File: src/rtl/clock_set_ctrl_if.sv
// clock_set_ctrl_if
//   Signal bundle between the clock-setting controller and its neighbours
//   (debounced buttons, 1 Hz timebase, time counter).
//
//   Signals:
//     tick_1hz_in  1 Hz timebase pulse, one cycle wide
//     btn_mode     mode-button pulse, one cycle wide
//     btn_inc      increment-button level, 1 = pressed
//     btn_clr      clear-button pulse, one cycle wide
//     tick_1hz     gated timebase pulse to the time counter
//     inc_hour/inc_min/inc_sec  one-cycle increment pulses
//     clr_time     one-cycle synchronous clear to the time counter
//     mode         current controller state (00 RUN, 01 HOUR, 10 MIN, 11 SEC)
//     edit_sel     one-hot {hour,min,sec} field under edit, 000 in RUN
//
//   Transfer semantics: there is no valid/ready pairing on this bundle.
//   Every pulse signal is a single-cycle strobe that is consumed in the
//   cycle it is high; the receiver can never stall it. btn_inc is a level.
//
//   Modports: slave = controller side, master = driver/environment side.

interface clock_set_ctrl_if;
    logic       tick_1hz_in;
    logic       btn_mode;
    logic       btn_inc;
    logic       btn_clr;
    logic       tick_1hz;
    logic       inc_hour;
    logic       inc_min;
    logic       inc_sec;
    logic       clr_time;
    logic [1:0] mode;
    logic [2:0] edit_sel;

    modport slave (
        input  tick_1hz_in, btn_mode, btn_inc, btn_clr,
        output tick_1hz, inc_hour, inc_min, inc_sec, clr_time, mode, edit_sel
    );

    modport master (
        output tick_1hz_in, btn_mode, btn_inc, btn_clr,
        input  tick_1hz, inc_hour, inc_min, inc_sec, clr_time, mode, edit_sel
    );
endinterface

File: src/rtl/clock_set_ctrl.sv
// clock_set_ctrl
//   Mode/edit controller for a digital clock. Cycles RUN -> SET_HOUR ->
//   SET_MIN -> SET_SEC -> RUN on the mode button, issues increment pulses
//   (with press-and-hold auto-repeat) to the field selected by the mode,
//   gates the 1 Hz timebase off while editing, and falls back to RUN after
//   TIMEOUT_S seconds without button activity.
//
//   Ports:
//     clk   single clock, rising edge
//     rst   asynchronous active-high reset
//     bus   clock_set_ctrl_if.slave (buttons and timebase in, pulses and
//           status out). All outputs are registered: an input event in
//           cycle N produces its output in cycle N+1. The mode output is
//           the FSM state register itself and doubles as the debug view.

module clock_set_ctrl #(
    parameter int REPEAT_DLY = 25_000_000,
    parameter int REPEAT_PER = 5_000_000,
    parameter int TIMEOUT_S  = 30
) (
    input  logic             clk,
    input  logic             rst,
    clock_set_ctrl_if.slave  bus
);

    localparam int MAX_A = (REPEAT_DLY > REPEAT_PER) ? REPEAT_DLY : REPEAT_PER;
    localparam int MAX_V = (MAX_A > TIMEOUT_S) ? MAX_A : TIMEOUT_S;
    localparam int CNT_W = $clog2(MAX_V + 1);

    localparam logic [CNT_W-1:0] DLY_C     = CNT_W'(REPEAT_DLY);
    localparam logic [CNT_W-1:0] PER_C     = CNT_W'(REPEAT_PER);
    // The timeout fires on the tick that would bring the count to TIMEOUT_S.
    localparam logic [CNT_W-1:0] TO_LAST_C = CNT_W'(TIMEOUT_S - 1);
    localparam logic [CNT_W-1:0] ONE_C     = CNT_W'(1);
    localparam logic [CNT_W-1:0] SAT_C     = '1;

    typedef enum logic [1:0] {
        ST_RUN      = 2'b00,
        ST_SET_HOUR = 2'b01,
        ST_SET_MIN  = 2'b10,
        ST_SET_SEC  = 2'b11
    } state_t;

    state_t           state_q, state_d;
    logic [CNT_W-1:0] rep_cnt_q, rep_cnt_d;
    logic             rep_on_q, rep_on_d;   // first auto-repeat already issued
    logic [CNT_W-1:0] to_cnt_q, to_cnt_d;
    logic             inc_prev_q;

    logic             tick_q, tick_d;
    logic             inc_hour_q, inc_hour_d;
    logic             inc_min_q, inc_min_d;
    logic             inc_sec_q, inc_sec_d;
    logic             clr_q, clr_d;
    logic [2:0]       edit_q, edit_d;

    logic             in_set;
    logic             inc_edge;
    logic             inc_evt;
    logic             timeout;
    logic             state_chg;

    always_comb begin
        state_d   = state_q;
        rep_cnt_d = rep_cnt_q;
        rep_on_d  = rep_on_q;
        to_cnt_d  = to_cnt_q;
        inc_evt   = 1'b0;

        in_set   = (state_q != ST_RUN);
        inc_edge = bus.btn_inc & ~inc_prev_q;
        timeout  = in_set & bus.tick_1hz_in & (to_cnt_q >= TO_LAST_C);

        // Mode button outranks the timeout return.
        if (bus.btn_mode) begin
            case (state_q)
                ST_RUN:      state_d = ST_SET_HOUR;
                ST_SET_HOUR: state_d = ST_SET_MIN;
                ST_SET_MIN:  state_d = ST_SET_SEC;
                default:     state_d = ST_RUN;
            endcase
        end else if (timeout) begin
            state_d = ST_RUN;
        end
        state_chg = (state_d != state_q);

        // Increment / auto-repeat. A nonzero rep_cnt_q means a press was
        // accepted in this state, so holding the button across a mode change
        // or reset never starts repeating without a fresh press.
        if (!in_set || !bus.btn_inc || state_chg) begin
            rep_cnt_d = '0;
            rep_on_d  = 1'b0;
        end else if (inc_edge) begin
            inc_evt   = 1'b1;
            rep_cnt_d = ONE_C;
            rep_on_d  = 1'b0;
        end else if (rep_cnt_q != '0) begin
            if (rep_cnt_q >= (rep_on_q ? PER_C : DLY_C)) begin
                inc_evt   = 1'b1;
                rep_cnt_d = ONE_C;
                rep_on_d  = 1'b1;
            end else if (rep_cnt_q != SAT_C) begin
                rep_cnt_d = rep_cnt_q + ONE_C;
            end
        end

        // Inactivity timer: seconds spent editing without any button action.
        if (!in_set || state_chg || bus.btn_clr || inc_evt) begin
            to_cnt_d = '0;
        end else if (bus.tick_1hz_in && to_cnt_q != SAT_C) begin
            to_cnt_d = to_cnt_q + ONE_C;
        end

        // Timebase passes only when RUN both now and next, so the exit cycle
        // out of SET_SEC and the entry cycle into SET_HOUR stay quiet.
        tick_d     = bus.tick_1hz_in & (state_q == ST_RUN) & (state_d == ST_RUN);
        inc_hour_d = inc_evt & (state_q == ST_SET_HOUR);
        inc_min_d  = inc_evt & (state_q == ST_SET_MIN);
        inc_sec_d  = inc_evt & (state_q == ST_SET_SEC);
        clr_d      = bus.btn_clr;

        case (state_d)
            ST_SET_HOUR: edit_d = 3'b100;
            ST_SET_MIN:  edit_d = 3'b010;
            ST_SET_SEC:  edit_d = 3'b001;
            default:     edit_d = 3'b000;
        endcase
    end

    always_ff @(posedge clk or posedge rst) begin
        if (rst) begin
            state_q    <= ST_RUN;
            rep_cnt_q  <= '0;
            rep_on_q   <= 1'b0;
            to_cnt_q   <= '0;
            inc_prev_q <= 1'b0;
            tick_q     <= 1'b0;
            inc_hour_q <= 1'b0;
            inc_min_q  <= 1'b0;
            inc_sec_q  <= 1'b0;
            clr_q      <= 1'b0;
            edit_q     <= 3'b000;
        end else begin
            state_q    <= state_d;
            rep_cnt_q  <= rep_cnt_d;
            rep_on_q   <= rep_on_d;
            to_cnt_q   <= to_cnt_d;
            inc_prev_q <= bus.btn_inc;
            tick_q     <= tick_d;
            inc_hour_q <= inc_hour_d;
            inc_min_q  <= inc_min_d;
            inc_sec_q  <= inc_sec_d;
            clr_q      <= clr_d;
            edit_q     <= edit_d;
        end
    end

    assign bus.tick_1hz = tick_q;
    assign bus.inc_hour = inc_hour_q;
    assign bus.inc_min  = inc_min_q;
    assign bus.inc_sec  = inc_sec_q;
    assign bus.clr_time = clr_q;
    assign bus.mode     = state_q;
    assign bus.edit_sel = edit_q;

endmodule

File: src/flat_wrapper.sv
// flat-port wrapper written by rule: the top's interface ports become plain ports
module clock_set_ctrl_flat 
#(
    parameter int REPEAT_DLY = 25_000_000,
    parameter int REPEAT_PER = 5_000_000,
    parameter int TIMEOUT_S  = 30
)
  (clk, rst, bus_tick_1hz_in, bus_btn_mode, bus_btn_inc, bus_btn_clr, bus_tick_1hz, bus_inc_hour, bus_inc_min, bus_inc_sec, bus_clr_time, bus_mode, bus_edit_sel);
  clock_set_ctrl_if bus_i ();
  input  logic clk;
  input  logic rst;
  input wire logic [$bits(bus_i.tick_1hz_in)-1:0] bus_tick_1hz_in;
  input wire logic [$bits(bus_i.btn_mode)-1:0] bus_btn_mode;
  input wire logic [$bits(bus_i.btn_inc)-1:0] bus_btn_inc;
  input wire logic [$bits(bus_i.btn_clr)-1:0] bus_btn_clr;
  output wire logic [$bits(bus_i.tick_1hz)-1:0] bus_tick_1hz;
  output wire logic [$bits(bus_i.inc_hour)-1:0] bus_inc_hour;
  output wire logic [$bits(bus_i.inc_min)-1:0] bus_inc_min;
  output wire logic [$bits(bus_i.inc_sec)-1:0] bus_inc_sec;
  output wire logic [$bits(bus_i.clr_time)-1:0] bus_clr_time;
  output wire logic [$bits(bus_i.mode)-1:0] bus_mode;
  output wire logic [$bits(bus_i.edit_sel)-1:0] bus_edit_sel;
  assign bus_i.tick_1hz_in = bus_tick_1hz_in;
  assign bus_i.btn_mode = bus_btn_mode;
  assign bus_i.btn_inc = bus_btn_inc;
  assign bus_i.btn_clr = bus_btn_clr;
  assign bus_tick_1hz = bus_i.tick_1hz;
  assign bus_inc_hour = bus_i.inc_hour;
  assign bus_inc_min = bus_i.inc_min;
  assign bus_inc_sec = bus_i.inc_sec;
  assign bus_clr_time = bus_i.clr_time;
  assign bus_mode = bus_i.mode;
  assign bus_edit_sel = bus_i.edit_sel;
  clock_set_ctrl #(.REPEAT_DLY(REPEAT_DLY), .REPEAT_PER(REPEAT_PER), .TIMEOUT_S(TIMEOUT_S)) u_core (.clk(clk), .rst(rst), .bus(bus_i));
endmodule
File: config.mk
export PLATFORM = ihp-sg13g2
export DESIGN_NAME = clock_set_ctrl_flat
export DESIGN_NICKNAME = d
export VERILOG_FILES = /design/src/rtl/clock_set_ctrl_if.sv /design/src/rtl/clock_set_ctrl.sv /design/src/flat_wrapper.sv
export SDC_FILE = /design/constraint.sdc
export NUM_CORES = 1
export LEC_CHECK = 0
export ABC_CLOCK_PERIOD_IN_PS = 2250
export CAP_MARGIN = 20
export CORE_ASPECT_RATIO = 1.75
export CORE_UTILIZATION = 55
export CTS_CLUSTER_SIZE = 8
export DETAILED_ROUTE_END_ITERATION = 10
export DONT_BUFFER_PORTS = 1
export GPL_TIMING_DRIVEN = 0
export HOLD_SLACK_MARGIN = 0.03
export PLACE_DENSITY_LB_ADDON = 0.2
export SLEW_MARGIN = 20
export SYNTH_ARGS = -nofsm -noshare
export SYNTH_HDL_FRONTEND = slang
export SYNTH_SLANG_ARGS = --single-unit
File: constraint.sdc
create_clock -name clk -period 2.25 [get_ports clk]
set_input_delay 0.45 -clock clk [delete_from_list [all_inputs] [get_ports clk]]
set_output_delay 0.45 -clock clk [all_outputs]
set_load 0.01 [all_outputs]
* Word level (Yosys, flattened, before mapping)
Index checks and enable logic that the tools add are counted.
** Operators by class
- Add/sub/neg operators :: 2
- Order comparisons :: 2
- Eq/ne operators :: 9
- Muxes and demuxes :: 20
- Bitwise logic cells :: 9
- Reduce and logical (&&, ||, !) cells :: 18
** Operator list (count)
- $mux 25 :: 8
- $add 25x1->25 const B :: 2
- $ne 25x25->1 const B :: 2
- $ge 25x25->1 :: 1
- $ge 25x5->1 const B :: 1
- $reduce_bool 25->1 :: 1
- $pmux 3 s3 :: 1
- $and 1x1->1 :: 8
- $eq 2x2->1 const B :: 4
- $mux 1 :: 8
- $pmux 2 s3 :: 1
- $reduce_bool 3->1 :: 2
- $logic_or 1x1->1 :: 5
- $eq 2x1->1 const B :: 2
- $logic_not 2->1 :: 2
- $mux 2 :: 2
- $reduce_and 2->1 :: 2
- $reduce_bool 2->1 :: 2
- $reduce_bool 4->1 :: 1
- $logic_not 1->1 :: 2
- $ne 2x2->1 :: 1
- $logic_and 1x1->1 :: 1
- $not 1->1 :: 1
** Storage, ports and cells
- Flip-flop bits (word level) :: 62
- Input port bits :: 6
- Logic and storage cells :: 71

* Logic depth before layout (Yosys ltp)
Gate-level depths: netlist (run 1).
- Depth in word-level cells :: 10
- Gate-level depth with buffers :: 8
- Gate-level depth less buffers :: 6

* Least setup slack after synthesis (run 1)
No wires, ideal clock.
- Path kind :: input to register
- Start point :: in bus_btn_mode
- End point :: reg u_core.rep_cnt_q[17]
- Arrival :: 1446 ps
- Required time :: 2130 ps
- Setup slack :: 684 ps
- Cell stages on the path :: 7
- Path through :: nor3_1 -> and4_1 -> nand4_1 -> a221oi_1 -> nand2_2 -> buf_8 -> nor2_2
** Between the ends
- Cells in the longest elaborated chain, start to end :: 5
- Elaborated cells on any way between the ends :: 7
- Those cells by class :: eq/ne (1); mux (2); reduce/logical (4)
** Ends and longest elaborated chain
- start: declaration :: line flat_wrapper.sv:13 : input wire logic [$bits(bus_i.btn_mode)-1:0] bus_btn_mode;
- $mux 2 * :: line clock_set_ctrl.sv:75 : if (bus.btn_mode) begin
- $ne 2x2->1 * :: line clock_set_ctrl.sv:85 : state_chg = (state_d != state_q);
- $logic_or 1x1->1 * :: line clock_set_ctrl.sv:90 : if (!in_set || !bus.btn_inc || state_chg) begin
- $reduce_bool 4->1 (no line) or $reduce_bool 3->1 (tied branches)
- $reduce_and 2->1 (no line)
- end signal: assignment :: line clock_set_ctrl.sv:145 : rep_cnt_q <= rep_cnt_d;
- end: declaration :: line clock_set_ctrl.sv:45 : logic [CNT_W-1:0] rep_cnt_q, rep_cnt_d;
Mark *: on every way between the ends. The rest lies on a longest branch, timed or not.
A chain may end at the register's enable or synchronous reset.

* Worst setup path after layout (run 1)
- Start point :: reg u_core.to_cnt_q[18]
- End point :: reg u_core.rep_cnt_q[15]
** Between the ends
- Cells in the longest elaborated chain, start to end :: 8
- Elaborated cells on any way between the ends :: 10
- Those cells by class :: order compare (1); eq/ne (1); mux (3); bitwise (1); reduce/logical (4)
** Ends and longest elaborated chain
- start: declaration :: line clock_set_ctrl.sv:47 : logic [CNT_W-1:0] to_cnt_q, to_cnt_d;
- start signal: assignment :: line clock_set_ctrl.sv:147 : to_cnt_q <= to_cnt_d;
- $ge 25x5->1 * :: line clock_set_ctrl.sv:72 : timeout = in_set & bus.tick_1hz_in & (to_cnt_q >= TO_LAST_C);
- $and 1x1->1 * :: line clock_set_ctrl.sv:72
- $mux 2 * :: line clock_set_ctrl.sv:82 : end else if (timeout) begin
- $mux 2 * :: line clock_set_ctrl.sv:75
- $ne 2x2->1 * :: line clock_set_ctrl.sv:85
- $logic_or 1x1->1 * :: line clock_set_ctrl.sv:90
- $reduce_bool 4->1 (no line) or $reduce_bool 3->1 (tied branches)
- $reduce_and 2->1 (no line)
Marks and branches as above.

==> results of run 1 <==
==> cell type report <==
class,count,area [um2],share of cell area [%]
clock buffer,17,391.9,6.406
multi-input combinational,230,2382,38.94
timing repair buffer,18,130.6,2.135
sequential,62,3037,49.64
buffer,11,116.1,1.898
clock inverter,2,10.89,0.1779
inverter,9,48.99,0.8007
==> cells in the mapped netlist (all sizes together) <==
cell type / number / share of area (%)
a221oi: 4 / 1.0
nor4: 12 / 3.1
xor2: 14 / 3.6
and3: 5 / 1.1
nand4: 7 / 1.4
nand2b: 4 / 0.65
and2: 13 / 2.1
dfrbpq: 62 / 54
nor3: 34 / 5.5
a21oi: 12 / 1.9
a22oi: 2 / 0.39
nor2b: 5 / 0.88
a21o: 1 / 0.23
nor2: 37 / 6.0
nand3b: 1 / 0.23
and4: 7 / 1.8
buf: 11 / 2.1
nand3: 17 / 2.8
o21ai: 6 / 0.97
or4: 2 / 0.52
nand2: 28 / 3.7
or2: 4 / 0.65
xnor2: 15 / 3.9
inv: 9 / 0.88
==> per-layer routing <==
layer / track usage, % / share of wire (%) / vias up
Metal5: 0 / 0.011 / -
Metal4: 0.1768 / 2.2 / 2
Metal3: 8.520 / 32 / 50
Metal2: 22.99 / 66 / 1004
Metal1: - / - / 1219
==> kinds of logic (layout without fill, tap and decap cells) <==
family | after synthesis | count (layout) | synth area share (%)
AOI/OAI and AO/OA | 25 | 25 | 4.580
xor gates and xnor gates | 29 | 29 | 7.537
buffers and inverters | 20 | 57 | 2.957
DFF | 62 | 62 | 54.39
and+or+nand+nor | 176 | 176 | 30.54
==> critical path: cells and delay by family (launching register included) <==
kind                   cells  cell delay, ns
buffers and inverters      2            0.32
AOI/OAI and AO/OA          1            0.40
and+or+nand+nor            5            0.83
DFF                        1            0.22
==> sequential cells by signal, summed over array words and instances, names as in the netlist <==
name                 flops
u_core.bus.edit_sel      3
u_core.bus.inc_min       1
u_core.bus.inc_sec       1
u_core.inc_prev_q        1
u_core.bus.inc_hour      1
u_core.rep_cnt_q        25
u_core.bus.clr_time      1
u_core.bus.tick_1hz      1
u_core.rep_on_q          1
u_core.to_cnt_q         25
u_core.bus.mode          2
==> metrics by stage <==
step	setup slack, ns	power, mW	instances
3_3_place_gp	0.1308	1.688	312
2_1_floorplan	0.5046	1.657	312
6_report	0.3509	2.509	349
4_1_cts	0.3318	2.527	349
3_5_place_dp	0.1434	1.694	330
5_1_grt	0.1537	2.590	349
==> power by group <==
part           switching, mW  internal [mW]  total, mW
combinational         0.0683         0.0359      0.104
clock                  0.294          0.537      0.831
sequential            0.0323           1.54       1.57
==> worst paths after layout <==
check,end,cells past startpoint
max,u_core.rep_cnt_q[15],8
min,u_core.inc_prev_q,0
max reg2reg,u_core.rep_cnt_q[15],8
min reg2reg,u_core.to_cnt_q[13],2
max in group asynchronous,u_core.to_cnt_q[4],4
min in group asynchronous,u_core.rep_cnt_q[7],2
==> layout by cell type, fill, tap and decap left out, types with 2 or more instances in the layout <==
| cell type | count |
|---|---|
| nand3_1 | 17 |
| buf_8 | 18 |
| nand4_1 | 7 |
| nand2b_1 | 4 |
| nor3_1 | 34 |
| inv_1 | 11 |
| nand2_1 | 27 |
| or4_1 | 2 |
| dfrbpq_1 | 62 |
| and3_1 | 3 |
| and3_2 | 2 |
| nor4_2 | 4 |
| nor2b_1 | 4 |
| buf_1 | 25 |
| xor2_1 | 14 |
| a221oi_1 | 4 |
| o21ai_1 | 6 |
| and2_1 | 12 |
| nor4_1 | 8 |
| nor2_1 | 18 |
| and4_1 | 7 |
| a21oi_1 | 12 |
| or2_1 | 4 |
| xnor2_1 | 15 |
| buf_2 | 2 |
| a22oi_1 | 2 |
| nor2_2 | 19 |
==> impl_metrics.ini, run 1 <==
[clock_network]
cts_buffers = 17
clk_latency_ns = 0.33
root_buffer = buf_4
postCtsResizedCells = 0
cts_tree = done
postCtsSetupBuffers = 0
max-clock-path-buffers = 2
cts_sinks = 62
htreeDepth = 4
holdBufCountCts = 0
clk_pin_slew_ns = 0.03

[timing]
holdWs_ns = 0.1471
tightest_slew_ns = 0.3820
drv_fanout = 1
tns_ns = 0
slew_viol_final = 0
fin_crit_ns = 1.899
max-slew-margin-rel_pct = 84.76
min_period_over_period_pct = 84.40
finalHoldViolations = 0
fmax_ghz = 0.5266
grt_setup_unrepaired = no
skew_ns = 0.007065
setup_viol = 0

[cells_and_area]
drive_gt1_share_pct = 14.04
areaGrowthSynthToFinish_pct = 9.552
post-route-cell-area_mm2 = 0.006118
fillCellCount = 500
final_core_util_pct = 62.77
fin_nets = 355
antennaDiodeCount = 0

[drt]
wl_metal4_um = 207
route.metal3.wl_um = 2950
routedWlPerCell_um = 26.38
routed_wl_um = 9207
dr.first_iter.drc_count = 149
wl_metal2_um = 6046
avgViaCountPerCell = 6.519
firstDrtPassIters = 4
vias = 2275
ant_nets = 0
post-route-drc-count = 0

[critical_path]
path_cells = nor4_2, and4_1, nand4_1, a221oi_1, nand2_2, buf_8, buf_1, nor2_2
slowest_stage = a221oi_1
worstPathRequired_ns = 2.45
max_stage_delay_ns = 0.40
critPathLaunch = u_core.to_cnt_q[18]
ff2ff_setup_slack_ns = 0.35
rr_startpoint = u_core.to_cnt_q[18]
crit_fanout = 8
cp_data_arrival_time_ns = 2.10
end_kind = flop
crit_path_start_kind = flop
path_class = reg -> reg

[placement]
place.port_buffers = 0
dpl_cell_area_mm2 = 0.005715
dp_hpwl_um = 7068
gp_congestion = 0.4432

[global_routing]
grt_use_total_pct = 7.470
grt_max_degree = 17
grt_pass1_wl_um = 15050
grt_overflow = 0
grt_pass1_vias = 2299
antenna_found_initial = 0

[hold_path]
hold_path_class = in -> reg
hp-start = bus_btn_inc

[synth]
syn_area_per_cell_um2 = 17.90
yosysSeqAreaShare_pct = 54.39
yosysWarnings = 1
ys_seq_elements = 62
yosys.cell_types.count = 32
synth_nets = 318
syn_inst = 312
syn_area_mm2 = 0.005585

[floorplan]
tap_cells = 0
die_x_um = 111.2
die_y_um = 168.3
ioPinCount = 16
core_area_mm2 = 0.009747
rows = 34
die_area_mm2 = 0.01871
initial_core_util_pct = 57.30

[pwr]
power.density_mw_per_mm2 = 410.2
p_leak_nw = 255.5
irDropWorstVdd_v = 0.003541

[status]
violations = max-fanout violations
status = finished with violations

[flow_run]
maxCapViolations = 0
Note: power is estimated with default switching activity, not from simulation.
==> run 2, diff against run 1 <==
--- a/config.mk
+++ b/config.mk
@@ -5,7 +5,8 @@
 export SDC_FILE = /design/constraint.sdc
 export NUM_CORES = 1
 export LEC_CHECK = 0
-export ABC_CLOCK_PERIOD_IN_PS = 2250
+export ABC_AREA = 1
+export ABC_CLOCK_PERIOD_IN_PS = 1900
 export CAP_MARGIN = 20
 export CORE_ASPECT_RATIO = 1.75
 export CORE_UTILIZATION = 55
==> constraint.sdc (replaced) <==
create_clock -name clk -period 1.9 [get_ports clk]
set_input_delay 0.38 -clock clk [delete_from_list [all_inputs] [get_ports clk]]
set_output_delay 0.38 -clock clk [all_outputs]
set_load 0.01 [all_outputs]
==> impl_metrics.ini, run 2 <==
[timing]
max-slew-margin-rel_pct = 90.58
tightest_slew_ns = 0.2362
fmax_ghz = 0.5570
holdWs_ns = 0.07786
drv_fanout = 1
slew_viol_final = 0
fin_crit_ns = 1.795
skew_ns = 0.003025
finalHoldViolations = 0
setup_viol = 0
min_period_over_period_pct = 94.50

[drt]
dr.first_iter.drc_count = 136
ant_nets = 0
wl_metal2_um = 5356
route.metal3.wl_um = 2665
avgViaCountPerCell = 6.188
routed_wl_um = 8396
routedWlPerCell_um = 23.19
wl_metal4_um = 374
firstDrtPassIters = 4
post-route-drc-count = 0
vias = 2240

[critical_path]
end_kind = flop
path_class = reg -> reg
cp_common_cell = nand2_2
path_cells = nand2_2, nor2b_2, nand4_1, nor3_1, nand3_1, nor3_2, nand3_1, nor3_2, nand4_1, buf_2, nand2_2, nand2_2, buf_8, buf_4, nor2_2
worstPathRequired_ns = 2.11
rr_startpoint = u_core.to_cnt_q[0]
crit_path_start_kind = flop
r2r-end = u_core.to_cnt_q[12]
cp_data_arrival_time_ns = 2.00
slowest_stage = dfrbpq_2
ff2ff_path_depth = 15
ff2ff_setup_slack_ns = 0.10
crit_fanout = 8
max_stage_delay_ns = 0.20

[synth]
yosys.cell_count.top_type = dfrbpq_1
synth_common_cells = dfrbpq_1, inv_1, nor2_1, nand2_1, nor3_1
yosysSeqAreaShare_pct = 58.15
ys_top_cells_by_area = dfrbpq_1, nor2_1, nor3_1, inv_1, nand2_1
yosys.cell_types.count = 26
synth_top_cell_area_share_pct = 58.15
ys_seq_elements = 62
syn_area_mm2 = 0.005224
syn_inst = 312
synth_area_leader_cell = dfrbpq_1
synth_nets = 318
yosysWarnings = 1
synthFlopType = dfrbpq_1
syn_area_per_cell_um2 = 16.74

[clock_network]
clk_pin_slew_ns = 0.03
clk_latency_ns = 0.33
cts_sinks = 62
cts_tree = done
cts_buffers = 17
root_buffer = buf_4
max-clock-path-buffers = 2
htreeDepth = 4

[floorplan]
die_x_um = 108.7
die_area_mm2 = 0.01781
ioPinCount = 16
die_y_um = 163.9
rows = 33
initial_core_util_pct = 57.40
core_area_mm2 = 0.009101
tap_cells = 0

[global_routing]
grt_use_total_pct = 7.067
antenna_found_initial = 0
metal4_usage_pct = 0.1660
grtUsagemetal2_pct = 22.24
gr-max-usage-layer = Metal2
grt_pass1_wl_um = 13720
grt_overflow = 0
grt_max_degree = 17
use_metal3_pct = 8.094
grt_pass1_vias = 2253

[cells_and_area]
layout_common_cells = dfrbpq_1, inv_1, nor2_1
layout_commonest_cell = dfrbpq_1
fillCellCount = 465
post-route-cell-area_mm2 = 0.005897
fin_nets = 368
drive_gt1_share_pct = 17.96
fin_cells = 362
areaGrowthSynthToFinish_pct = 12.89
antennaDiodeCount = 0
final_core_util_pct = 64.79

[status]
status = finished with violations
violations = max-fanout violations

[placement]
gp_congestion = 0.4423
dp_hpwl_um = 6119
dp.cells = 327
dpl_cell_area_mm2 = 0.005333
place.port_buffers = 0

[pwr]
irDropWorstVdd_v = 0.01165
power.density_mw_per_mm2 = 491.9
p_leak_nw = 229.2

[flow_run]
maxCapViolations = 0

[hold_path]
min_to = u_core.inc_prev_q
hold_path_class = in -> reg
hold_depth = 0
hp-start = bus_btn_inc
==> run 2: cell count changes after synthesis, sizes merged, moves of 4 or more <==
| cell | before | now |
|---|---|---|
| or2 | 4 | 0 |
| and4 | 7 | 0 |
| inv | 9 | 40 |
| and2 | 13 | 3 |
| buf | 11 | 5 |
| xor2 | 14 | 2 |
| nand2 | 28 | 34 |
| nor2b | 5 | 19 |
| xnor2 | 15 | 1 |
| nor2 | 37 | 50 |
| nor3 | 34 | 30 |
==> run 2: kinds of logic after synthesis <==
logic type / after synthesis / synth area share [%]
flops: 62 / 58.15
compound gates: 20 / 3.578
buf+inv: 45 / 5.523
simple gates: 182 / 31.92
xor+xnor: 3 / 0.8336
==> run 2: worst max path at each step <==
stage,from,depth (start not counted),endpoint
4_1_cts,u_core.to_cnt_q[0],15,u_core.to_cnt_q[12]
3_3_place_gp,rst,1,u_core.to_cnt_q[16]
3_5_place_dp,u_core.to_cnt_q[0],14,u_core.to_cnt_q[12]
5_1_grt,u_core.to_cnt_q[13],11,u_core.rep_cnt_q[15]
6_report,u_core.to_cnt_q[0],15,u_core.to_cnt_q[12]
2_1_floorplan,rst,1,u_core.bus.clr_time
==> run 2: timing repair <==
item                                    4_1_cts  5_1_grt
gates resized for setup                       2       12
hold buffers                                  0        0
setup buffers                                 2       14
endpoints found under the setup margin       20       40
pin swaps                                     0        7
==> run 2: report_power, final <==
| part | internal [mW] | switching (mW) |
|---|---|---|
| registers | 1.80 | 0.0204 |
| clock network | 0.636 | 0.346 |
| logic | 0.0338 | 0.0629 |
| total | 2.47 | 0.429 |
==> run 2: area by class of cell <==
class                      instances  area, um2  area share (%)
sequential                        62       3045           51.63
multi-input combinational        205       1916           32.49
clock buffer                      17      391.9           6.646
timing repair buffer              31      244.9           4.154
inverter                          40      219.5           3.723
buffer                             5      68.95           1.169
clock inverter                     2      10.89          0.1846
==> run 2: routing by layer <==
metal	vias up	share of wire, %
Metal5	-	0
Metal4	0	4.5
Metal3	59	32
Metal2	999	64
Metal1	1182	-
==> run 2: critical path, delay by kind of cell, from the launching register on <==
kind | cells | cell delay [ns]
simple gates | 12 | 1.16
flops | 1 | 0.20
buf+inv | 3 | 0.32
==> run 2: through the flow <==
step | power [mW] | setup TNS [ns] | worst slack, ns
after floorplan | 1.899 | 0 | 0.2246
after global placement | 1.921 | -7.143 | -0.1120
after detailed placement | 1.926 | -4.194 | -0.2731
after CTS | 2.906 | 0 | 0.01595
after global routing | 2.987 | -0.1466 | -0.02196
final | 2.901 | 0 | 0.1045
==> run 3, diff against run 2 <==
--- a/config.mk
+++ b/config.mk
@@ -9,6 +9,7 @@
 export ABC_CLOCK_PERIOD_IN_PS = 1900
 export CAP_MARGIN = 20
 export CORE_ASPECT_RATIO = 1.75
+export CORE_MARGIN = 20
 export CORE_UTILIZATION = 55
 export CTS_CLUSTER_SIZE = 8
 export DETAILED_ROUTE_END_ITERATION = 10
@@ -16,6 +17,7 @@
 export GPL_TIMING_DRIVEN = 0
 export HOLD_SLACK_MARGIN = 0.03
 export PLACE_DENSITY_LB_ADDON = 0.2
+export RECOVER_POWER = 100
 export SLEW_MARGIN = 20
 export SYNTH_ARGS = -nofsm -noshare
 export SYNTH_HDL_FRONTEND = slang
==> impl_metrics.ini, run 3 (synthesis results as in run 2) <==
[status]
status = finished with violations
violations = max-fanout violations

[timing]
tns_ns = 0
min_period_over_period_pct = 92.02
fmax_ghz = 0.5720
drv_fanout = 1
setup_viol = 0
slew_viol_final = 0
max-slew-margin-rel_pct = 90.59
fin_crit_ns = 1.748
tightest_slew_ns = 0.2360
holdWs_ns = 0.08100
finalHoldViolations = 0
skew_ns = 0.004191

[placement]
dp.cells = 328
dp_hpwl_um = 6271
place.port_buffers = 0
gp_congestion = 0.4603

[drt]
routedWlPerCell_um = 23.44
routed_wl_um = 8320
post-route-drc-count = 0
avgViaCountPerCell = 6.223
dr.first_iter.drc_count = 123
firstDrtPassIters = 4
vias = 2209
ant_nets = 0

[pwr]
power.density_mw_per_mm2 = 494.9
switchingPower_uw = 432.2
p_int_mw = 2.470
p_sw_share_pct = 14.89
seqPwrFrac_pct = 62.8
power_frac_clock_pct = 34.1
p_leak_nw = 236.2
pwr-share-comb_pct = 3.1
irDropWorstVdd_v = 0.004515

[clock_network]
cts_buffers = 17
max-clock-path-buffers = 2
cts_sinks = 62
holdBufCountCts = 0
root_buffer = buf_4
htreeDepth = 4
clk_pin_slew_ns = 0.03
cts_tree = done
clk_latency_ns = 0.33

[global_routing]
antenna_found_initial = 0
grt_max_degree = 17
grt_use_total_pct = 6.631
grt_overflow = 0
grt_pass1_vias = 2202
grt_pass1_wl_um = 13720

[floorplan]
tap_cells = 0
die_x_um = 113.7
initial_core_util_pct = 57.02
ioPinCount = 16
core_area_mm2 = 0.009161
die_area_mm2 = 0.01920
rows = 33
die_y_um = 168.9

[critical_path]
cp_data_arrival_time_ns = 1.96
ff2ff_path_depth = 15
path_class = reg -> reg
end_kind = flop
worstPathRequired_ns = 2.11
crit_path_start_kind = flop
rr_startpoint = u_core.to_cnt_q[3]
crit_fanout = 8
critPathLaunch = u_core.to_cnt_q[3]

[hold_path]
hold_depth = 0
hp-start = bus_btn_inc
hold_path_class = in -> reg

[cells_and_area]
areaGrowthSynthToFinish_pct = 12.26
fin_nets = 361
drive_gt1_share_pct = 18.87
final_core_util_pct = 64.01
layout_commonest_cell = dfrbpq_1
fin_cells = 355
layout_common_cells = dfrbpq_1, inv_1, nor2_1
antennaDiodeCount = 0

[flow_run]
maxCapViolations = 0
-- run 3: cell types whose count changed in the layout (fill, tap and decap cells not counted), sizes merged --
cell,change
buf,-7
-- run 3: routing by layer --
metal   wire length [um]  GRT usage (%)  vias to the layer above
Metal1                 -              -                     1171
Metal2              5342          20.06                      979
Metal3              2654          7.837                       59
Metal4               324              0                        0
Metal5                 0              0                        -
-- run 3: critical path, cell delays in order (launching register included) --
cell	delay (ns)
dfrbpq_1	0.22
nand2_1	0.07
inv_1	0.07
nand4_1	0.15
nor3_2	0.09
nand3_1	0.13
nor3_2	0.09
nand3_1	0.10
nor3_2	0.09
nand4_1	0.10
buf_2	0.11
nand2_2	0.07
nand2_2	0.09
buf_8	0.10
buf_4	0.10
nor2_2	0.06
-- run 3: worst paths after layout --
path | endpoint | slack, ns
max | u_core.to_cnt_q[12] | 0.15
max in group asynchronous | u_core.to_cnt_q[21] | 0.91
max reg2reg | u_core.to_cnt_q[12] | 0.15
min | u_core.inc_prev_q | 0.08
min reg2reg | u_core.to_cnt_q[23] | 0.30
min in group asynchronous | u_core.to_cnt_q[7] | 0.44
-- run 3: timing repair --
action / CTS / global route
endpoints found under the setup margin: 20 / 38
resized for setup: 2 / 17
setup buffers: 2 / 6
pin swaps: 0 / 4
hold endpoints to repair: 0 / 0
-- run 3: through the flow --
step                worst slack (ns)  power (mW)  cell area, um2
finish                        0.1517       2.902            5864
global route               -0.005765       2.989            5864
CTS                          0.02501       2.916            5763
detailed placement           -0.2870       1.927            5340
global placement             -0.1271       1.921            5224
floorplan                     0.2246       1.899            5224
-- run 3: power by group through the flow --
stage / combinational (mW) / sequential, mW / clock (mW)
2_1_floorplan: 0.0640 / 1.83 / 0
3_3_place_gp: 0.0783 / 1.84 / 0
3_5_place_dp: 0.0879 / 1.84 / 0
4_1_cts: 0.0891 / 1.82 / 1.01
5_1_grt: 0.102 / 1.82 / 1.06
6_report: 0.0910 / 1.82 / 0.989
-- run 3: layout make-up --
class / count / area [um2]
Buffer: 5 / 68.95
Multi-Input combinational cell: 205 / 1931
Clock buffer: 17 / 391.9
Fill cell: 462 / 3297
Inverter: 40 / 223.2
Clock inverter: 2 / 10.89
Sequential cell: 62 / 3043
Timing Repair Buffer: 24 / 196.0
